The PDK used here is IHP SG13G2 with a modified .lib file: the timing, capacitance and power values were changed, while the .lef, .gds and wire RC files are unchanged. All results below are for the modified .lib, and differ from what the original PDK gives.

## config.mk

```make
export PLATFORM = ihp-sg13g2
export DESIGN_NAME = fifo_b2s
export DESIGN_NICKNAME = d
export VERILOG_FILES = /design/src/rtl/fifo_b2s.sv
export SDC_FILE = /design/constraint.sdc
export NUM_CORES = 1
export LEC_CHECK = 0
export BUFFER_PORTS_ARGS = -buffer_cell sg13g2_buf_4
export CELL_PAD_IN_SITES_DETAIL_PLACEMENT = 1
export CELL_PAD_IN_SITES_GLOBAL_PLACEMENT = 1
export CORE_UTILIZATION = 47
export DETAILED_ROUTE_END_ITERATION = 8
export HOLD_SLACK_MARGIN = 0.02
export LIB_FILES = /design/modified/sg13g2_stdcell_typ_1p20V_25C.lib
export PLACE_DENSITY_LB_ADDON = 0.1
export SLEW_MARGIN = 20
export SYNTH_ARGS = -nofsm -noshare
export SYNTH_HDL_FRONTEND = slang
export SYNTH_SLANG_ARGS = --single-unit
```

## constraint.sdc

```tcl
create_clock -name clk -period 1.8 [get_ports clk]
set_clock_uncertainty 0.05 [all_clocks]
set_input_delay 0 -clock clk [delete_from_list [all_inputs] [get_ports clk]]
set_output_delay 0 -clock clk [all_outputs]
set_load 0.01 [all_outputs]
```

## src/rtl/fifo_b2s.sv

```systemverilog
// fifo_b2s: 16-bit word FIFO unpacked into a 4-bit nibble stream.
// Define B2S_MSB_FIRST_EN to emit din[15:12] first instead of din[3:0].
module fifo_b2s #(
    parameter int DEPTH        = 8,
    parameter int PROG_FULL_TH = 6
) (
    input  logic        clk,
    input  logic        rst,
    input  logic [15:0] din,
    input  logic        din_en,
    output logic        full,
    output logic        prog_full,
    output logic [3:0]  dout,
    output logic        dout_en,
    input  logic        rd_en,
    output logic        empty
);

    localparam int AW = $clog2(DEPTH);
    localparam logic [AW:0] CNT_FULL = (AW+1)'(DEPTH);
    localparam logic [AW:0] CNT_PROG = (AW+1)'(PROG_FULL_TH);
    localparam logic [AW:0] CNT_ZERO = '0;

    typedef enum logic {
        S_IDLE,
        S_VALID
    } state_t;

    logic [15:0] mem [DEPTH];
    logic [AW:0] wr_ptr;
    logic [AW:0] rd_ptr;
    logic [AW:0] count;
    logic [15:0] sreg;
    logic [1:0]  idx;
    state_t      state;
    logic        wr_acc;
    logic        load;
    logic        have_word;

    assign have_word = (count != CNT_ZERO);
    assign full      = (count == CNT_FULL);
    assign prog_full = (count >= CNT_PROG);
    assign dout_en   = (state == S_VALID);
    assign empty     = !have_word && !dout_en;

    // full is sampled before any same-edge pop, so a pop never frees a slot early
    assign wr_acc = din_en && !full && !rst;

    // a word leaves the array when the unpacker is idle or finishing its last nibble
    always_comb begin
        load = 1'b0;
        if (have_word) begin
            unique case (state)
                S_IDLE:  load = 1'b1;
                S_VALID: load = rd_en && (idx == 2'd3);
            endcase
        end
    end

    // word storage; contents are deliberately left unreset
    always_ff @(posedge clk) begin
        if (wr_acc)
            mem[wr_ptr[AW-1:0]] <= din;
    end

    // write pointer and occupancy count; the count drives every flag
    always_ff @(posedge clk) begin
        if (rst) begin
            wr_ptr <= '0;
            count  <= '0;
        end else begin
            if (wr_acc)
                wr_ptr <= wr_ptr + 1'b1;
            case ({wr_acc, load})
                2'b10:   count <= count + 1'b1;
                2'b01:   count <= count - 1'b1;
                default: count <= count;
            endcase
        end
    end

    // unpacker FSM: holds one word and steps through its nibbles on rd_en
    always_ff @(posedge clk) begin
        if (rst) begin
            state  <= S_IDLE;
            idx    <= 2'd0;
            sreg   <= 16'h0000;
            rd_ptr <= '0;
        end else begin
            unique case (state)
                S_IDLE: begin
                    if (load) begin
                        sreg   <= mem[rd_ptr[AW-1:0]];
                        rd_ptr <= rd_ptr + 1'b1;
                        idx    <= 2'd0;
                        state  <= S_VALID;
                    end
                end
                S_VALID: begin
                    if (rd_en) begin
                        if (idx != 2'd3) begin
                            idx <= idx + 2'd1;
                        end else if (load) begin
                            sreg   <= mem[rd_ptr[AW-1:0]];
                            rd_ptr <= rd_ptr + 1'b1;
                            idx    <= 2'd0;
                        end else begin
                            state <= S_IDLE;
                        end
                    end
                end
            endcase
        end
    end

    // nibble select from the held word
    always_comb begin
        dout = 4'h0;
        case (idx)
`ifdef B2S_MSB_FIRST_EN
            2'd0: dout = sreg[15:12];
            2'd1: dout = sreg[11:8];
            2'd2: dout = sreg[7:4];
            2'd3: dout = sreg[3:0];
`else
            2'd0: dout = sreg[3:0];
            2'd1: dout = sreg[7:4];
            2'd2: dout = sreg[11:8];
            2'd3: dout = sreg[15:12];
`endif
            default: dout = 4'h0;
        endcase
    end

endmodule

```

## ihp-sg13g2_excerpts/config.mk

```make
# From ihp-sg13g2/config.mk (excerpt)
# The design's config.mk overrides what is set with ?=.
export DONT_USE_CELLS += \
sg13g2_lgcp_1 \
sg13g2_sighold \
sg13g2_slgcp_1 \
sg13g2_dfrbp_2
export CORE_MARGIN ?= 17.5
export PLACE_DENSITY ?= 0.65
export MIN_ROUTING_LAYER    ?= Metal2
export MAX_ROUTING_LAYER    ?= Metal5
```

## ihp-sg13g2_excerpts/tech.lef

```lef
# From ihp-sg13g2/lef/sg13g2_tech.lef (excerpt)
LAYER Metal2
  TYPE ROUTING ;
  DIRECTION VERTICAL ;
  PITCH 0.48 ;
  WIDTH 0.20 ;
END Metal2
LAYER Metal3
  TYPE ROUTING ;
  DIRECTION HORIZONTAL ;
  PITCH 0.42 ;
  WIDTH 0.20 ;
END Metal3
LAYER Metal4
  TYPE ROUTING ;
  DIRECTION VERTICAL ;
  PITCH 0.48 ;
  WIDTH 0.20 ;
END Metal4
LAYER Metal5
  TYPE ROUTING ;
  DIRECTION HORIZONTAL ;
  PITCH 0.42 ;
  WIDTH 0.20 ;
END Metal5
# From ihp-sg13g2/lef/sg13g2_stdcell.lef (excerpt)
SITE CoreSite
  CLASS CORE ;
  SIZE 0.48 BY 3.78 ;
END CoreSite
```

## ihp-sg13g2_excerpts/setRC.tcl

```tcl
# From ihp-sg13g2/setRC.tcl (excerpt)
# kohm/um and pF/um, for estimates until the routed wires are extracted.
set_layer_rc -layer Metal2 -resistance 2.53519E-03 -capacitance 1.69121E-04
set_layer_rc -layer Metal3 -resistance 1.54329E-03 -capacitance 1.82832E-04
set_layer_rc -layer Metal4 -resistance 6.31424E-04 -capacitance 1.66454E-04
set_layer_rc -layer Metal5 -resistance 6.84051E-04 -capacitance 8.57431E-05
set_wire_rc -signal -resistance 2.07259E-03 -capacitance 1.73072E-04
set_wire_rc -clock -resistance 2.48603E-03 -capacitance 1.44812E-04
```

## ihp-sg13g2_excerpts/modified/cells.lib

```liberty
/* Modified .lib (not the original IHP SG13G2 values) */
/* Excerpt of the modified library that the flow read. It holds, for a selection of cell families,
   the type with the most instances after synthesis of the first run. Some cells of the worst setup
   path after layout of the first run are included. Some of that path's arcs have their delay table,
   with only the index points near the path's slews and loads. Where several tables fit an arc's
   edges, the slowest sets its delay; tables that set no delay on this path are left out. Further
   tables are examples, with their first few index points only. Other cells, attributes and tables
   are omitted. */
/* /design/modified/sg13g2_stdcell_typ_1p20V_25C.lib (modified) */
library (sg13g2_stdcell_typ_1p20V_25C) {
  delay_model : table_lookup;
  capacitive_load_unit (1,pf);
  leakage_power_unit : "1pW";
  time_unit : "1ns";
  voltage_unit : "1V";
  nom_voltage : 1.2;
  power_lut_template (POWER_7x7ds1) {
    variable_1 : input_transition_time;
    variable_2 : total_output_net_capacitance;
  }
  lu_table_template (TIMING_DELAY_7x7ds1) {
    variable_1 : input_net_transition;
    variable_2 : total_output_net_capacitance;
  }
  power_lut_template (passive_POWER_7x1ds1) {
    variable_1 : input_transition_time;
  }
  cell (sg13g2_a21oi_1) {
    area : 9.072;
    cell_leakage_power : 234.678;
    pin (Y) {
      direction : "output";
      function : "!((A1*A2)+B1)";
    }
    pin (A1) {
      direction : "input";
      capacitance : 0.00289336;
    }
    pin (A2) {
      direction : "input";
      capacitance : 0.00292751;
    }
    pin (B1) {
      direction : "input";
      capacitance : 0.00276316;
    }
  }
  cell (sg13g2_a21oi_2) {
    area : 14.5152;
    pin (Y) {
      direction : "output";
      function : "!((A1*A2)+B1)";
      timing () {
        related_pin : "A1";
        timing_sense : negative_unate;
        timing_type : combinational;
        cell_rise (TIMING_DELAY_7x7ds1) {
          index_1 ("0.0186, 0.0966");
          index_2 ("0.001, 0.0468");
          values ( \
            "0.0456774, 0.191016", \
            "0.0720088, 0.225656" \
          );
        }
      }
    }
    pin (A1) {
      direction : "input";
      capacitance : 0.00558052;
    }
    pin (A2) {
      direction : "input";
      capacitance : 0.00583707;
    }
    pin (B1) {
      direction : "input";
      capacitance : 0.00541451;
    }
  }
  cell (sg13g2_and2_1) {
    area : 9.072;
    cell_leakage_power : 189.902;
    pin (X) {
      direction : "output";
      function : "(A*B)";
      timing () {
        related_pin : "A";
        timing_sense : positive_unate;
        timing_type : combinational;
        cell_rise (TIMING_DELAY_7x7ds1) {
          index_1 ("0.0186, 0.0966");
          index_2 ("0.001, 0.0234, 0.039");
          values ( \
            "0.0815459, 0.166151, 0.219906", \
            "0.121139, 0.206941, 0.260603" \
          );
        }
      }
    }
    pin (A) {
      direction : "input";
      capacitance : 0.00246628;
    }
    pin (B) {
      direction : "input";
      capacitance : 0.00246004;
    }
  }
  cell (sg13g2_buf_1) {
    area : 7.2576;
    cell_leakage_power : 146.722;
    pin (X) {
      direction : "output";
      function : "A";
      timing () {
        related_pin : "A";
        timing_sense : positive_unate;
        timing_type : combinational;
        cell_rise (TIMING_DELAY_7x7ds1) {
          index_1 ("0.0186, 0.0966, 0.174, 0.3294");
          index_2 ("0.001, 0.0234");
          values ( \
            "0.0720663, 0.167207", \
            "0.120313, 0.216381", \
            "0.150493, 0.24763", \
            "0.192717, 0.293921" \
          );
        }
      }
    }
    pin (A) {
      direction : "input";
      capacitance : 0.00244446;
    }
  }
  cell (sg13g2_dfrbpq_1) {
    area : 48.9888;
    cell_leakage_power : 699.407;
    pin (Q) {
      direction : "output";
      function : "IQ";
    }
    pin (CLK) {
      direction : "input";
      capacitance : 0.00238192;
      internal_power () {
        rise_power (passive_POWER_7x1ds1) {
          index_1 ("0.0186, 0.0966");
          values ( \
            "0.0112677, 0.0108737" \
          );
        }
      }
    }
    pin (D) {
      direction : "input";
      capacitance : 0.00122087;
    }
    pin (RESET_B) {
      direction : "input";
      capacitance : 0.00437453;
    }
    ff (IQ,IQN) {
      clear : "RESET_B'";
      clocked_on : "CLK";
      next_state : "D";
    }
  }
  cell (sg13g2_dfrbpq_2) {
    area : 50.8032;
    pin (Q) {
      direction : "output";
      function : "IQ";
      timing () {
        related_pin : "CLK";
        timing_sense : non_unate;
        timing_type : rising_edge;
        cell_rise (TIMING_DELAY_7x7ds1) {
          index_1 ("0.0186, 0.0966");
          index_2 ("0.001, 0.0468");
          values ( \
            "0.221072, 0.315803", \
            "0.270637, 0.365356" \
          );
        }
      }
    }
    pin (CLK) {
      direction : "input";
      capacitance : 0.00238999;
    }
    pin (D) {
      direction : "input";
      capacitance : 0.00122402;
    }
    pin (RESET_B) {
      direction : "input";
      capacitance : 0.00441242;
    }
    ff (IQ,IQN) {
      clear : "RESET_B'";
      clocked_on : "CLK";
      next_state : "D";
    }
  }
  cell (sg13g2_inv_1) {
    area : 5.4432;
    cell_leakage_power : 95.1348;
    pin (Y) {
      direction : "output";
      function : "!(A)";
      timing () {
        related_pin : "A";
        timing_sense : negative_unate;
        timing_type : combinational;
        cell_rise (TIMING_DELAY_7x7ds1) {
          index_1 ("0.0186, 0.0966, 0.174");
          index_2 ("0.001, 0.0234");
          values ( \
            "0.0226212, 0.0933866", \
            "0.0438167, 0.140117", \
            "0.0544052, 0.177133" \
          );
        }
      }
    }
    pin (A) {
      direction : "input";
      capacitance : 0.00266673;
    }
  }
  cell (sg13g2_mux2_1) {
    area : 18.144;
    cell_leakage_power : 369.509;
    pin (X) {
      direction : "output";
      function : "(!S*A0)+(S*A1)";
      timing () {
        related_pin : "S";
        timing_sense : negative_unate;
        timing_type : combinational;
        when : "(A0 * !A1)";
        cell_fall (TIMING_DELAY_7x7ds1) {
          index_1 ("0.0186, 0.0966");
          index_2 ("0.001, 0.0234, 0.039");
          values ( \
            "0.141379, 0.208778, 0.245627", \
            "0.175432, 0.242757, 0.279731" \
          );
        }
      }
      internal_power () {
        related_pin : "S";
        rise_power (POWER_7x7ds1) {
          index_1 ("0.0186, 0.0966");
          index_2 ("0.001, 0.0234, 0.039");
          values ( \
            "0.00780602, 0.00813334, 0.00815699", \
            "0.00772747, 0.00803819, 0.00808841" \
          );
        }
      }
    }
    pin (A0) {
      direction : "input";
      capacitance : 0.0025303;
    }
    pin (A1) {
      direction : "input";
      capacitance : 0.002625;
    }
    pin (S) {
      direction : "input";
      capacitance : 0.00459578;
    }
  }
  cell (sg13g2_nand2b_1) {
    area : 9.072;
    cell_leakage_power : 281.673;
    pin (Y) {
      direction : "output";
      function : "!(!A_N*B)";
    }
    pin (A_N) {
      direction : "input";
      capacitance : 0.00183859;
    }
    pin (B) {
      direction : "input";
      capacitance : 0.0024808;
    }
  }
  cell (sg13g2_nand3_1) {
    area : 9.072;
    pin (Y) {
      direction : "output";
      function : "!(A*B*C)";
      timing () {
        related_pin : "C";
        timing_sense : negative_unate;
        timing_type : combinational;
        cell_fall (TIMING_DELAY_7x7ds1) {
          index_1 ("0.174, 0.3294, 0.6408");
          index_2 ("0.001, 0.0234, 0.039");
          values ( \
            "0.15283, 0.38278, 0.527608", \
            "0.188571, 0.452006, 0.605178", \
            "0.235205, 0.566666, 0.738116" \
          );
        }
      }
    }
    pin (A) {
      direction : "input";
      capacitance : 0.00236141;
    }
    pin (B) {
      direction : "input";
      capacitance : 0.00246778;
    }
    pin (C) {
      direction : "input";
      capacitance : 0.00244292;
    }
  }
  cell (sg13g2_nor2_1) {
    area : 7.2576;
    cell_leakage_power : 143.458;
    pin (Y) {
      direction : "output";
      function : "!(A+B)";
    }
    pin (A) {
      direction : "input";
      capacitance : 0.00340556;
    }
    pin (B) {
      direction : "input";
      capacitance : 0.00326935;
    }
  }
  cell (sg13g2_nor2_2) {
    area : 10.8864;
    pin (Y) {
      direction : "output";
      function : "!(A+B)";
      timing () {
        related_pin : "B";
        timing_sense : negative_unate;
        timing_type : combinational;
        cell_rise (TIMING_DELAY_7x7ds1) {
          index_1 ("0.174, 0.3294");
          index_2 ("0.001, 0.0234, 0.039");
          values ( \
            "0.11062, 0.287671, 0.378117", \
            "0.13669, 0.364895, 0.474703" \
          );
        }
      }
    }
    pin (A) {
      direction : "input";
      capacitance : 0.00649972;
    }
    pin (B) {
      direction : "input";
      capacitance : 0.00627684;
    }
  }
  cell (sg13g2_o21ai_1) {
    area : 9.072;
    cell_leakage_power : 177.296;
    pin (Y) {
      direction : "output";
      function : "!((A1+A2)*B1)";
      timing () {
        related_pin : "A1";
        timing_sense : negative_unate;
        timing_type : combinational;
        cell_rise (TIMING_DELAY_7x7ds1) {
          index_1 ("0.0186, 0.0966, 0.174");
          index_2 ("0.001, 0.0234");
          values ( \
            "0.0614942, 0.205737", \
            "0.0877204, 0.235549", \
            "0.104773, 0.261064" \
          );
        }
      }
      internal_power () {
        related_pin : "B1";
        rise_power (POWER_7x7ds1) {
          index_1 ("0.0186, 0.0966, 0.174");
          index_2 ("0.001, 0.0234, 0.039");
          values ( \
            "0.00224398, 0.00292447, 0.00291437", \
            "0.00204077, 0.00261173, 0.00266336", \
            "0.00223724, 0.00242005, 0.00260073" \
          );
        }
      }
    }
    pin (A1) {
      direction : "input";
      capacitance : 0.00337155;
    }
    pin (A2) {
      direction : "input";
      capacitance : 0.0033406;
    }
    pin (B1) {
      direction : "input";
      capacitance : 0.00320963;
    }
  }
  cell (sg13g2_or3_1) {
    area : 12.7008;
    cell_leakage_power : 267.011;
    pin (X) {
      direction : "output";
      function : "(A+B+C)";
      timing () {
        related_pin : "A";
        timing_sense : positive_unate;
        timing_type : combinational;
        cell_rise (TIMING_DELAY_7x7ds1) {
          index_1 ("0.0186, 0.0966, 0.174");
          index_2 ("0.001, 0.0234");
          values ( \
            "0.0800499, 0.163924", \
            "0.130748, 0.215111", \
            "0.165216, 0.250934" \
          );
        }
      }
    }
    pin (A) {
      direction : "input";
      capacitance : 0.00207538;
    }
    pin (B) {
      direction : "input";
      capacitance : 0.0020221;
    }
    pin (C) {
      direction : "input";
      capacitance : 0.00192246;
    }
  }
  cell (sg13g2_tiehi) {
    area : 7.2576;
    cell_leakage_power : 71.4213;
    pin (L_HI) {
      direction : "output";
      function : "1";
    }
  }
  cell (sg13g2_xnor2_1) {
    area : 14.5152;
    cell_leakage_power : 220.087;
    pin (Y) {
      direction : "output";
      function : "!(A^B)";
      timing () {
        related_pin : "A";
        timing_sense : non_unate;
        timing_type : combinational;
        cell_rise (TIMING_DELAY_7x7ds1) {
          index_1 ("0.0186, 0.0966, 0.174");
          index_2 ("0.001, 0.0234");
          values ( \
            "0.0609236, 0.208785", \
            "0.0917703, 0.244813", \
            "0.110933, 0.275931" \
          );
        }
      }
    }
    pin (A) {
      direction : "input";
      capacitance : 0.00579044;
    }
    pin (B) {
      direction : "input";
      capacitance : 0.00524096;
    }
  }
}
```

The following results are with the modified .lib, not the original.
# Yosys cells after proc, flatten, opt, wreduce, memory -nomap -nowiden
# Memories as Yosys holds them, arrays and structs flattened. A register that Yosys moved wholly into a read port is not among the register bits.
# Cells that the tools add are included.
# classes
bitwise	1
eq_ne	9
addsub	5
n_reduce_logical	12
magnitude_cmp	1
mux	24
# op_table
cell	count
16-bit 2-to-1 mux	3
16-bit one-hot mux with 2 select lines	1
4-bit one-hot mux with 2 select lines	2
4-bit one-hot mux with 4 select lines	1
4-bit by 1-bit adder with 4-bit output, second input constant	3
4-bit 2-to-1 mux	3
2-bit equality test, second input constant	3
1-bit 2-to-1 mux	6
2-bit 2-to-1 mux	3
3-bit 2-to-1 mux	2
2-bit inequality test, second input constant	3
2-bit by 1-bit equality test with 1-bit output, second input constant	2
4-bit equality test, second input constant	1
4-bit by 3-bit greater-or-equal comparator with 1-bit output, second input constant	1
1-bit logical AND	4
1-bit logical NOT	4
1-bit one-hot mux with 2 select lines	2
2-bit one-hot mux with 2 select lines	1
4-bit nonzero test	1
4-bit by 1-bit subtractor with 4-bit output, second input constant	1
2-bit by 1-bit adder with 2-bit output, second input constant	1
2-bit logical NOT	1
2-bit AND reduction	1
2-bit nonzero test	1
1-bit NOT	1
# totals
ram_bits	128
mem_count	1
word_cells	59
ff_bits	31
input_bits	20
output_inout_bits	8
# mem_list
name	depth	word_bits	read_ports	rd_ports_with_merged_regs	write_ports	line_no	rtl
mem	8	16	1	1	1	29	logic [15:0] mem [DEPTH];

# Longest topological paths before layout
# Gate-level depths: netlist of the first run.
# logic_depth
word_depth	10
depth_mapped	8
ltp_nobuf	5

# Worst setup path after synthesis of the first run
# OpenSTA, ideal clock, no wires.
# synth_path
path_kind	register -> register
from	register count[0]
to	memory mem[3][0]
stages_incl_launch_ff	8
setup_time_ns	0.162
slack_ns	-0.004
arrival_time_ns	1.592
path_cell_list	dfrbpq_1 > buf_8 > nor3_2 > a21oi_2 > nand3_1 > nor2_2 > buf_8 > mux2_1
# synth_via
elab_chain_cells	6
# synth_rtl
item	line_no	rtl
start: declaration	32	logic [AW:0] count;
start signal: assignment	75	2'b10: count <= count + 1'b1;
start signal: assignment	76	2'b01: count <= count - 1'b1;
start signal: assignment	77	default: count <= count;
4-bit equality test	41	assign full = (count == CNT_FULL);
1-bit logical NOT	47	assign wr_acc = din_en && !full && !rst;
1-bit logical AND (2 in a row)	47	
1-bit 2-to-1 mux	62	if (wr_acc)
1-bit 2-to-1 mux (implied by the code)	63	mem[wr_ptr[AW-1:0]] <= din;
end: declaration	29	
# No other way between the ends.

# Worst setup path after layout of the first run
# layout_path
from	register count[2]
to	memory mem[3][8]
# The elaborated chain is that of the path after synthesis.

# The excerpt's cells in the synthesized netlist of the first run
# synth_cells_by_type
cell	count	area_um2
dfrbpq_1	160	7838.2
mux2_1	128	2322.4
o21ai_1	34	308.4
buf_1	33	239.5
a21oi_1	23	208.7
nand2b_1	19	172.4
nor2_1	16	116.1
nand3_1	8	72.6
xnor2_1	4	58.1
inv_1	4	21.8
a21oi_2	1	14.5
or3_1	1	12.7
nor2_2	1	10.9
and2_1	1	9.1
tiehi	1	7.3
other types (15)	87	1992.2
all cells	521	13404.7

# Cell delays on the worst setup path of the routed design of the first run
# With extracted wires. A load is pins plus wire; the timer also models wire resistance, so a delay can differ from the table's value at that load.
# layout_launch
path_kind	register -> register
launch_clk_at_ns	0.5883
# layout_path_arcs
cell	arc	edges	input_wire_delay_ns	input_slew_ns	output_load_pF	arc_delay_ns
dfrbpq_2	CLK -> Q	rise -> rise	0.0000	0.0343	0.0192	0.2686
nor3_2	C -> Y	rise -> fall	0.0002	0.0678	0.0117	0.0916
a21oi_2	A1 -> Y	fall -> rise	0.0001	0.0670	0.0394	0.1875
nand3_1	C -> Y	rise -> fall	0.0011	0.2010	0.0114	0.2680
nor2_2	B -> Y	fall -> rise	0.0000	0.2274	0.0090	0.1886
buf_1	A -> X	rise -> rise	0.0001	0.1525	0.0086	0.1750
buf_4	A -> X	rise -> rise	0.0001	0.0689	0.0479	0.1970
mux2_1	S -> X	rise -> fall	0.0020	0.0920	0.0037	0.1816
# layout_capture
arrival_time_ns	2.1499
required_ns	2.1873
slack_ns	0.0374

The following results are with the modified .lib, not the original.
==> impl_metrics.csv, run 1 <==
group,metric,value,unit
clock_network,cts_tree,"done",
pwr,p_leak,956,nW
layout,final_nets,818,
floorplanning,die_w,204,µm
worst_hold_path,hp-start,"rst",
synthesis,synth.yosys.seq_area_share,0.585,
clock_network,cts_buffers,49,
timing,finalHoldViolCount,0,
synthesis,synth_compound_area_frac,0.0452,
critical_path,crit_type,"reg -> reg",
routing,metal4_length,188,µm
pwr,comb_power_share,0.153,
timing,slew_headroom,0.819,
worst_hold_path,hp-class,"in -> reg",
routing,wl_metal2,12.8,mm
routing,final_antenna_net_count,0,
critical_path,cp-end-kind,"register",
routing,first_pass_iters,4,
routing,drt-initial-drc-count,184,
synthesis,synth-seq-cells,160,
floorplanning,fp.dieH,204,µm
layout,diodes,0,
synthesis,synth_area_leaders,"dfrbpq_1 58%, mux2_1 17%, mux4_1 10%, o21ai_1 2.3%, buf_1 1.8%",
clock_network,clk_path_buf_depth,3,
layout,drive_gt1_frac,0.160,
layout,area_delta_synth_final,27.9,%
pwr,p_seq_frac,0.545,
synthesis,synthCells,521,
placement,io_buffer_count,27,
global_routing,grt_usage,0.0776,
pwr,p_switching,2.16,mW
synthesis,synth_xor_area_frac,0.00758,
global_routing,grt_max_degree,17,
timing,hold_slack,0.133,ns
clock_network,root_buffer,"buf_8",
pwr,p_sw_frac,0.202,
timing,min_period,1.76,ns
clock_network,clock-sinks,160,
synthesis,synth_comb_area_leader,"multiplexers",
timing,finalCritPeriodShare,0.979,
clock_network,cts_max_level,5,
timing,rsz0062_at_grt,"yes",
placement,hpwl,17.3,mm
timing,finalSetupViolCount,0,
critical_path,rr_worst_depth,7,
routing,drcViolationCount,0,
floorplanning,tapCellCount,0,
pwr,ir_drop,6.84,mV
synthesis,synth_warnings,1,
floorplanning,initial_utilization,0.478,
critical_path,r2r-start,"count[2]",
synthesis,synthMuxAreaShare,0.276,
synthesis,synth_area_leader_cell,"dfrbpq_1",
layout,stdcell_count,796,
outcome,failed_checks,"fanout limit",
worst_hold_path,holdPathEnd,"rd_ptr[2]",
floorplanning,core-area,0.0280,mm²
synthesis,synth_area_per_cell,25.7,µm²
global_routing,antenna_found_initial,0,
synthesis,synth_top_area_frac,0.585,
placement,routabilityCongestion,0.471,
global_routing,grt_pass1_vias,5163,
critical_path,critical_path_required,2.19,ns
timing,drv_fanout,1,
global_routing,grt_first_pass_wirelength,36.4,mm
critical_path,cp_max_fo,7,
routing,wire_per_inst,29.1,µm
synthesis,synth.distinct_cells,30,
critical_path,worst_setup_path_start_kind,"register",
global_routing,gr-total-overflow,0,
routing,via_count,4554,
critical_path,rrSetupSlack,0.04,ns
synthesis,yosys.area_share.simple,0.0457,
routing,wl,23.2,mm
clock_network,clk-insertion-delay-late,0.60,ns
critical_path,r2r-end,"mem[3][8]",
outcome,status,"finished with violations",
floorplanning,rows,44,
pwr,clkPwrFrac,0.302,
pwr,internal_power,8.54,mW
routing,dr.max_layer_used,"Metal4",
placement,dp.cells,716,
critical_path,arrival,2.15,ns
routing,metal3_length,10.2,mm
worst_hold_path,min_path_cells,3,
timing,drv_slew,0,
synthesis,syn-cell-area,0.0134,mm²
floorplanning,ios,28,
routing,routed_via_density,5.72,
timing,worstMarginPinSlew,0.454,ns
clock_network,clk_pin_slew_worst_paths,0.04,ns
timing,max_clock_freq,567,MHz
pwr,powerDensity,624,mW/mm²
job,drv_cap,0,
floorplanning,die_area,0.0416,mm²
==> cell families (layout without fill, tap and decap cells) <==
family	after synthesis	in the layout
AO/OA/AOI/OAI	64	64
AND/OR/NAND/NOR	66	66
XOR/XNOR	7	7
buffers and inverters	59	175
multiplexers	164	164
flip-flops	160	160
other	1	160
==> worst max path at each step <==
stage	startpoint	end	slack [ns]	cells after the start
2_1_floorplan	count[0]	mem[5][10]	0.0007	8
3_5_place_dp	count[2]	mem[7][15]	-0.16	5
3_3_place_gp	count[2]	mem[7][3]	-0.14	5
4_1_cts	count[0]	empty	-0.01	5
5_1_grt	count[2]	mem[3][9]	-0.08	7
6_report	count[2]	mem[3][8]	0.04	7
==> worst max-delay path: stages, from the launching register on <==
cell and delay [ns]:
dfrbpq_2 0.27, nor3_2 0.09, a21oi_2 0.19, nand3_1 0.27, nor2_2 0.19, buf_1 0.18, buf_4 0.20, mux2_1 0.18
==> synthesized netlist by cell type <==
| cell type | number |
|---|---|
| dfrbpq_1 | 160 |
| mux2_1 | 128 |
| mux4_1 | 36 |
| o21ai_1 | 34 |
| buf_1 | 33 |
| a21oi_1 | 23 |
| nand2b_1 | 19 |
| nor2_1 | 16 |
| buf_2 | 15 |
| nand3_1 | 8 |
| a21o_1 | 5 |
| buf_8 | 5 |
| nand2_1 | 5 |
| inv_1 | 4 |
| nand4_1 | 4 |
| xnor2_1 | 4 |
| nor3_2 | 3 |
| xor2_1 | 3 |
| buf_4 | 2 |
| nand2b_2 | 2 |
| nor2b_1 | 2 |
| nor4_1 | 2 |
| a21oi_2 | 1 |
| a22oi_1 | 1 |
| and2_1 | 1 |
| nand3b_1 | 1 |
| nor2_2 | 1 |
| nor3_1 | 1 |
| or3_1 | 1 |
| tiehi | 1 |
==> power groups by stage <==
stage / Sequential, mW / Combinational (mW) / Clock, mW
after floorplan: 5.80 / 1.15 / 0
after global placement: 5.87 / 1.53 / 0
after detailed placement: 5.89 / 1.57 / 0
after CTS: 5.84 / 1.65 / 3.27
after global routing: 5.87 / 1.82 / 3.44
final: 5.83 / 1.64 / 3.23
==> metrics by stage <==
| stage | setup slack, ns | util | TNS [ns] | area [µm²] | total power, mW |
|---|---|---|---|---|---|
| 3_5_place_dp | -0.161 | 0.540 | -3.97 | 15100 | 7.46 |
| 6_report | 0.0374 | 0.612 | 0 | 17100 | 10.7 |
| 3_3_place_gp | -0.141 | 0.540 | -1.88 | 15100 | 7.41 |
| 2_1_floorplan | 0.000709 | - | 0 | 14600 | 6.94 |
| 5_1_grt | -0.0824 | 0.612 | -1.05 | 17100 | 11.1 |
| 4_1_cts | -0.0132 | 0.608 | -0.0132 | 17000 | 10.8 |
==> state kept, by name (all words and copies together), names as in the netlist, named ones only <==
signal	cells
idx	2
count	4
dout_en	1
rd_ptr	3
mem	128
wr_ptr	3
sreg	16
==> final cells by class <==
class / count / area, µm²
clock buffers: 49 / 1500
fillers: 1553 / 10900
inverters: 4 / 21.8
multi-input cells: 301 / 5030
flip-flops and latches: 160 / 7840
tie cells: 160 / 1160
repair buffers: 122 / 1580
==> timing repair <==
item,in CTS,in global routing
pin swaps,3,3
hold buffers,19,0
gates cloned,0,0
endpoints found under the setup margin,65,70
gates resized for setup,9,9
hold endpoints to repair,144,0
setup buffers,7,6
==> per-layer routing <==
metal,vias to the layer above,global-route usage
Metal1,2446,-
Metal2,2084,0.192
Metal3,24,0.124
Metal4,0,0.00139
Metal5,-,0
==> cells in the final DEF (no fill, tap or decap), types with 2 or more instances in the layout <==
cell type and count:
buf_16 16, buf_4 40, mux2_1 128, nand2_1 5
a21oi_1 23, dfrbpq_2 3, nor2_1 15, nand3_1 8
a21o_1 5, xor2_1 3, nor2b_1 2, buf_8 46
dfrbpq_1 157, buf_2 13, nand2b_2 2, o21ai_1 34
dlygate4sd3_1 19, tiehi 160, nor2_2 2, nand4_1 4
mux4_1 36, xnor2_1 4, inv_1 4, nor3_2 3
buf_1 37, nand2b_1 19
Power figures use the tool's default switching activity.
==> inputs of run 2 (changes only) <==
--- a/config.mk
+++ b/config.mk
@@ -13,7 +13,6 @@
 export HOLD_SLACK_MARGIN = 0.02
 export LIB_FILES = /design/modified/sg13g2_stdcell_typ_1p20V_25C.lib
 export PLACE_DENSITY_LB_ADDON = 0.1
-export SLEW_MARGIN = 20
 export SYNTH_ARGS = -nofsm -noshare
 export SYNTH_HDL_FRONTEND = slang
 export SYNTH_SLANG_ARGS = --single-unit
==> constraint.sdc (replaced) <==
create_clock -name clk -period 1.5 [get_ports clk]
set_clock_uncertainty 0.05 [all_clocks]
set_input_delay 0 -clock clk [delete_from_list [all_inputs] [get_ports clk]]
set_output_delay 0 -clock clk [all_outputs]
set_load 0.01 [all_outputs]
The following results are with the modified .lib, not the original.
==> run 2 against run 1 <==
  * Register-to-register slack got worse by 0.50 ns
  * Die area stayed put
  * Largest cell class unchanged
  * Count of clock-buffer cells in the layout did not move
  * The run ends with hold timing, fanout limit, setup timing unresolved
==> impl_metrics.csv, run 2 (same netlist as run 1, synthesis figures left out) <==
group,metric,value,unit
outcome,status,"finished with violations",
outcome,failed_checks,"hold timing, fanout limit, setup timing",
timing,slew_headroom,0.874,
critical_path,cp-end-kind,"register",
clock_network,cts_max_level,5,
layout,final_cell_mix,"160 x tiehi, 156 x dfrbpq_1, 128 x mux2_1",
routing,drcViolationCount,0,
layout,largest_reg_flops,128,
routing,final_antenna_net_count,0,
layout,drive_gt1_frac,0.187,
critical_path,worst_setup_path_start_kind,"register",
clock_network,cts_hold_buf,18,
global_routing,antenna_found_initial,0,
pwr,p_leak,927,nW
floorplanning,initial_utilization,0.478,
clock_network,clk-insertion-delay-late,0.61,ns
layout,area_delta_synth_final,32.3,%
worst_hold_path,hp-class,"in -> reg",
global_routing,gr-total-overflow,0,
job,drv_cap,0,
floorplanning,die_w,204,µm
timing,min_period,1.96,ns
routing,wire_per_inst,28.8,µm
timing,drv_fanout,1,
timing,hold_slack,-0.0526,ns
global_routing,grt_max_degree,17,
timing,finalSetupViolCount,157,
layout,stdcell_count,823,
placement,routabilityCongestion,0.456,
layout,final_common_cell,"tiehi",
timing,worstMarginPinSlew,0.317,ns
placement,hpwl,16.8,mm
critical_path,path_buf_inv,2,
clock_network,cts_tree,"done",
worst_hold_path,min_path_cells,5,
floorplanning,die_area,0.0416,mm²
floorplanning,rows,44,
floorplanning,ios,28,
critical_path,crit_family,"simple AND/OR/NAND/NOR gates",
critical_path,cp.depth,7,
global_routing,grt_pass1_vias,5390,
floorplanning,core-area,0.0280,mm²
global_routing,grt_usage,0.0789,
routing,drt-initial-drc-count,182,
timing,finalHoldViolCount,1,
critical_path,crit_start,"count[1]",
layout,num-fill-cells,1530,
clock_network,cts_buffers,49,
critical_path,cp_cell_sequence,"nor3_2 -> a21oi_2 -> buf_2 -> nand3_1 -> nor2_2 -> buf_2 -> mux2_1",
critical_path,r2r-start,"count[1]",
routing,first_pass_iters,4,
routing,wl,23.7,mm
placement,dp_worst_setup_slack,-0.425,ns
critical_path,arrival,2.37,ns
critical_path,path_common_cell,"buf_2",
clock_network,clk_pin_slew_worst_paths,0.04,ns
clock_network,clock-sinks,160,
timing,fin_ws,-0.463,ns
timing,drv_slew,0,
timing,rsz0062_at_grt,"yes",
critical_path,critPathCapture,"mem[3][14]",
routing,routed_via_density,5.67,
critical_path,cpMaxStageDelayCell,"nor2_2",
critical_path,rrSetupSlack,-0.46,ns
placement,io_buffer_count,27,
pwr,powerDensity,734,mW/mm²
critical_path,crit_type,"reg -> reg",
layout,diodes,0,
layout,final_nets,845,
timing,finalCritPeriodShare,1.31,
critical_path,r2r-end,"mem[3][14]",
global_routing,grt_first_pass_wirelength,37.4,mm
timing,max_clock_freq,509,MHz
critical_path,cp_max_fo,5,
timing,final.setup.tns,-42.59,ns
pwr,ir_drop,7.23,mV
clock_network,clk_path_buf_depth,3,
critical_path,critical_path_required,1.91,ns
clock_network,root_buffer,"buf_8",
critical_path,max_stage_delay,0.32,ns
floorplanning,tapCellCount,0,
routing,via_count,4665,
placement,dp.cells,730,
critical_path,rr_worst_depth,7,
floorplanning,fp.dieH,204,µm
-- run 2: what timing repair did --
| item | 4_1_cts | 5_1_grt |
|---|---|---|
| pin swaps | 9 | 8 |
| endpoints found under the setup margin | 160 | 166 |
| hold endpoints to repair | 137 | 1 |
| resized for setup | 47 | 18 |
| setup buffers | 26 | 18 |
-- run 2: metrics by stage --
stage	cell area (µm²)	hold WS, ns	utilization	power [mW]
2_1_floorplan	14600	0.105	-	8.34
3_3_place_gp	15400	0.227	0.551	9.00
3_5_place_dp	15400	0.229	0.551	9.08
4_1_cts	17700	-0.0795	0.630	13.1
5_1_grt	17700	-0.0886	0.633	13.6
6_report	17700	-0.0526	0.633	13.0
-- run 2: cell type report --
| type | instances | area (µm²) | area share |
|---|---|---|---|
| sequential | 160 | 7850 | 0.442 |
| timing repair buffer | 149 | 2160 | 0.122 |
| inverter | 4 | 21.8 | 0.00123 |
| multi-input combinational | 301 | 5040 | 0.284 |
| clock buffer | 49 | 1500 | 0.0848 |
| tie | 160 | 1160 | 0.0655 |
-- run 2: how the worst min path moves through the flow --
| stage | to | slack (ns) | start |
|---|---|---|---|
| floorplan | idx[1] | 0.10 | rd_en |
| global placement | mem[0][8] | 0.23 | din[8] |
| detailed placement | mem[1][10] | 0.23 | din[10] |
| CTS | count[0] | -0.08 | din_en |
| global route | count[0] | -0.09 | din_en |
| finish | count[0] | -0.05 | din_en |
-- run 2: report_power, final --
group	internal (mW)	total, mW	switching (mW)
registers	6.75	6.97	0.222
logic	1.13	2.17	1.04
clock network	2.49	3.88	1.39
total	10.4	13.0	2.65
-- run 2: worst reg2reg max path, stage by stage, from the launching register on --
cell	delay [ns]
dfrbpq_2	0.25
nor3_2	0.09
a21oi_2	0.14
buf_2	0.21
nand3_1	0.26
nor2_2	0.32
buf_2	0.29
mux2_1	0.20
-- run 2: routing by layer --
metal	GRT usage	routed length [µm]
Metal2	0.200	13300
Metal3	0.123	10200
Metal4	0.00171	283
Metal5	0	0
==> inputs of run 3 (changes only) <==
--- a/config.mk
+++ b/config.mk
@@ -8,6 +8,7 @@
 export BUFFER_PORTS_ARGS = -buffer_cell sg13g2_buf_4
 export CELL_PAD_IN_SITES_DETAIL_PLACEMENT = 1
 export CELL_PAD_IN_SITES_GLOBAL_PLACEMENT = 1
+export CORE_ASPECT_RATIO = 1.25
 export CORE_UTILIZATION = 47
 export DETAILED_ROUTE_END_ITERATION = 8
 export HOLD_SLACK_MARGIN = 0.02
The following results are with the modified .lib, not the original.
==> run 3 against run 2 <==
  * The flow finishes with violations (fanout limit, setup timing)
  * Utilization increased by 2.2 points
  * Power rose by 4.9%
  * Design area is 3.0% higher
  * Worst hold slack improved by 0.088 ns
  * Combinational power rose by 29%
  * Via count increased by 2.9%
  * Sequential power is 0.6% higher
  * Non-clock buffer count is 4 higher
  * First-iteration DRC count is 30% higher
  * Global-route usage up 0.44 points
  * Critical path type unchanged
  * Critical endpoint is now mem[1][13]
==> impl_metrics.csv, run 3 (same netlist as run 1, synthesis figures left out) <==
group,metric,value,unit
pwr,powerDensity,748,mW/mm²
critical_path,rrSetupSlack,-0.41,ns
critical_path,crit_type,"reg -> reg",
global_routing,gr-total-overflow,0,
worst_hold_path,holdPathEnd,"count[0]",
timing,finalCritPeriodShare,1.27,
routing,wl_metal2,15.7,mm
timing,max_clock_freq,524,MHz
timing,fin_ws,-0.408,ns
layout,final_cell_mix,"160 x tiehi, 156 x dfrbpq_1, 128 x mux2_1",
placement,hpwl,18.0,mm
critical_path,r2r-end,"mem[1][13]",
critical_path,path_common_cell,"nor3_2",
routing,metal3_length,9.94,mm
timing,finalHoldViolCount,0,
placement,dp_worst_setup_slack,-0.510,ns
routing,wire_per_inst,31.7,µm
clock_network,clk_pin_slew_worst_paths,0.04,ns
pwr,p_total,13.7,mW
placement,routabilityCongestion,0.460,
critical_path,arrival,2.29,ns
timing,drv_slew,0,
worst_hold_path,min_path_cells,5,
worst_hold_path,hp-start,"din_en",
placement,io_buffer_count,27,
layout,final_nets,849,
clock_network,cts_max_level,5,
timing,slew_headroom,0.858,
floorplanning,die_area,0.0416,mm²
timing,worstMarginPinSlew,0.357,ns
critical_path,path_buf_inv,2,
critical_path,critical_path_required,1.88,ns
clock_network,cts_buffers,49,
critical_path,crit_family,"simple AND/OR/NAND/NOR gates",
layout,area_delta_synth_final,36.3,%
clock_network,cts_hold_buf,18,
critical_path,cpMaxStageDelayCell,"nor3_2",
routing,via_count,4802,
layout,final_cell_area,0.0183,mm²
routing,first_pass_iters,4,
routing,wl,26.3,mm
clock_network,clk-insertion-delay-late,0.60,ns
critical_path,worst_setup_path_start_kind,"register",
routing,routed_via_density,5.81,
global_routing,grt_usage,0.0833,
pwr,ir_drop,9.56,mV
floorplanning,rows,49,
routing,metal4_length,587,µm
floorplanning,tapCellCount,0,
critical_path,r2r-start,"count[0]",
pwr,p_leak,900,nW
layout,largest_reg_flops,128,
timing,min_period,1.91,ns
critical_path,max_stage_delay,0.29,ns
clock_network,clk_path_buf_depth,3,
outcome,failed_checks,"fanout limit, setup timing",
timing,finalSetupViolCount,159,
floorplanning,die_w,186,µm
floorplanning,ios,28,
critical_path,cp_cell_sequence,"nor3_2 -> a21oi_2 -> nand2b_2 -> nor3_2 -> buf_2 -> buf_8 -> mux2_1",
critical_path,cp-end-kind,"register",
placement,dpl_cell_area,0.0155,mm²
clock_network,cts_tree,"done",
global_routing,grt_pass1_vias,5234,
routing,final_antenna_net_count,0,
routing,drt-initial-drc-count,236,
global_routing,grt_first_pass_wirelength,39.0,mm
floorplanning,initial_utilization,0.480,
floorplanning,fp.dieH,224,µm
routing,drcViolationCount,0,
clock_network,root_buffer,"buf_8",
global_routing,grt_max_degree,17,
critical_path,rr_worst_depth,7,
job,drv_cap,0,
critical_path,cp_max_fo,8,
worst_hold_path,hp-class,"in -> reg",
layout,drive_gt1_frac,0.213,
floorplanning,core-area,0.0279,mm²
layout,final_common_cell,"tiehi",
timing,drv_fanout,1,
outcome,status,"finished with violations",
timing,rsz0062_at_grt,"yes",
clock_network,clock-sinks,160,
layout,diodes,0,
global_routing,antenna_found_initial,0,
## run 3: cell types whose count changed in the layout (fill, tap and decap cells not counted), moves of 3 or more
cell,delta
buf_4,-4
buf_8,+6
buf_16,+10
a21oi_1,-7
a21oi_2,+7
buf_1,-6
nor2_1,-3
nor2_2,+3
## run 3: metal layers
layer   track usage  up-vias  part of all wire
Metal5            0        -                 0
Metal4            0        0             0.022
Metal1            -     2515                 -
Metal2        0.225     2232              0.60
Metal3        0.118       55              0.38
## run 3: how the worst max path moves through the flow
stage | from | end | slack [ns] | depth (start not counted)
floorplan | count[0] | mem[3][0] | -0.28 | 7
detailed placement | count[2] | count[3] | -0.51 | 7
global route | count[0] | mem[1][13] | -0.53 | 7
CTS | count[2] | empty | -0.33 | 5
global placement | count[2] | mem[5][0] | -0.47 | 6
finish | count[0] | mem[1][13] | -0.41 | 7
## run 3: repair_timing
item,4_1_cts,5_1_grt
setup buffers,21,17
gates resized for setup,48,54
hold endpoints to repair,137,1
setup endpoints to repair,162,165
pin swaps,11,10
## run 3: worst reg2reg max path: cells and delay by family (launching register included)
| family | cells | stage delay [ns] |
|---|---|---|
| AO/OA/AOI/OAI | 1 | 0.16 |
| buffers and inverters | 2 | 0.47 |
| flip-flops | 1 | 0.28 |
| multiplexers | 1 | 0.18 |
| AND/OR/NAND/NOR | 3 | 0.62 |
## run 3: where the power goes
group	internal, mW	switching (mW)	total (mW)
sequential	6.75	0.259	7.01
combinational	1.55	1.24	2.79
clock	2.49	1.38	3.87
## run 3: final cells by class
| class | count | area, µm² |
|---|---|---|
| Fill cell | 1480 | 9650 |
| Sequential cell | 160 | 7850 |
| Multi-Input combinational cell | 301 | 5110 |
| Timing Repair Buffer | 153 | 2630 |
| Clock buffer | 49 | 1500 |
| Tie cell | 160 | 1160 |
| Inverter | 4 | 21.8 |
## run 3: through the flow
stage | TNS [ns] | hold WS (ns) | utilization | std cells
after global placement | -43.72 | 0.225 | 0.556 | 736
final | -43.74 | 0.0352 | 0.654 | 827
after floorplan | -17.59 | 0.105 | - | 680
after detailed placement | -49.49 | 0.229 | 0.556 | 736
after CTS | -23.64 | 0.0218 | 0.639 | 822
after global routing | -57.04 | 0.0145 | 0.654 | 827
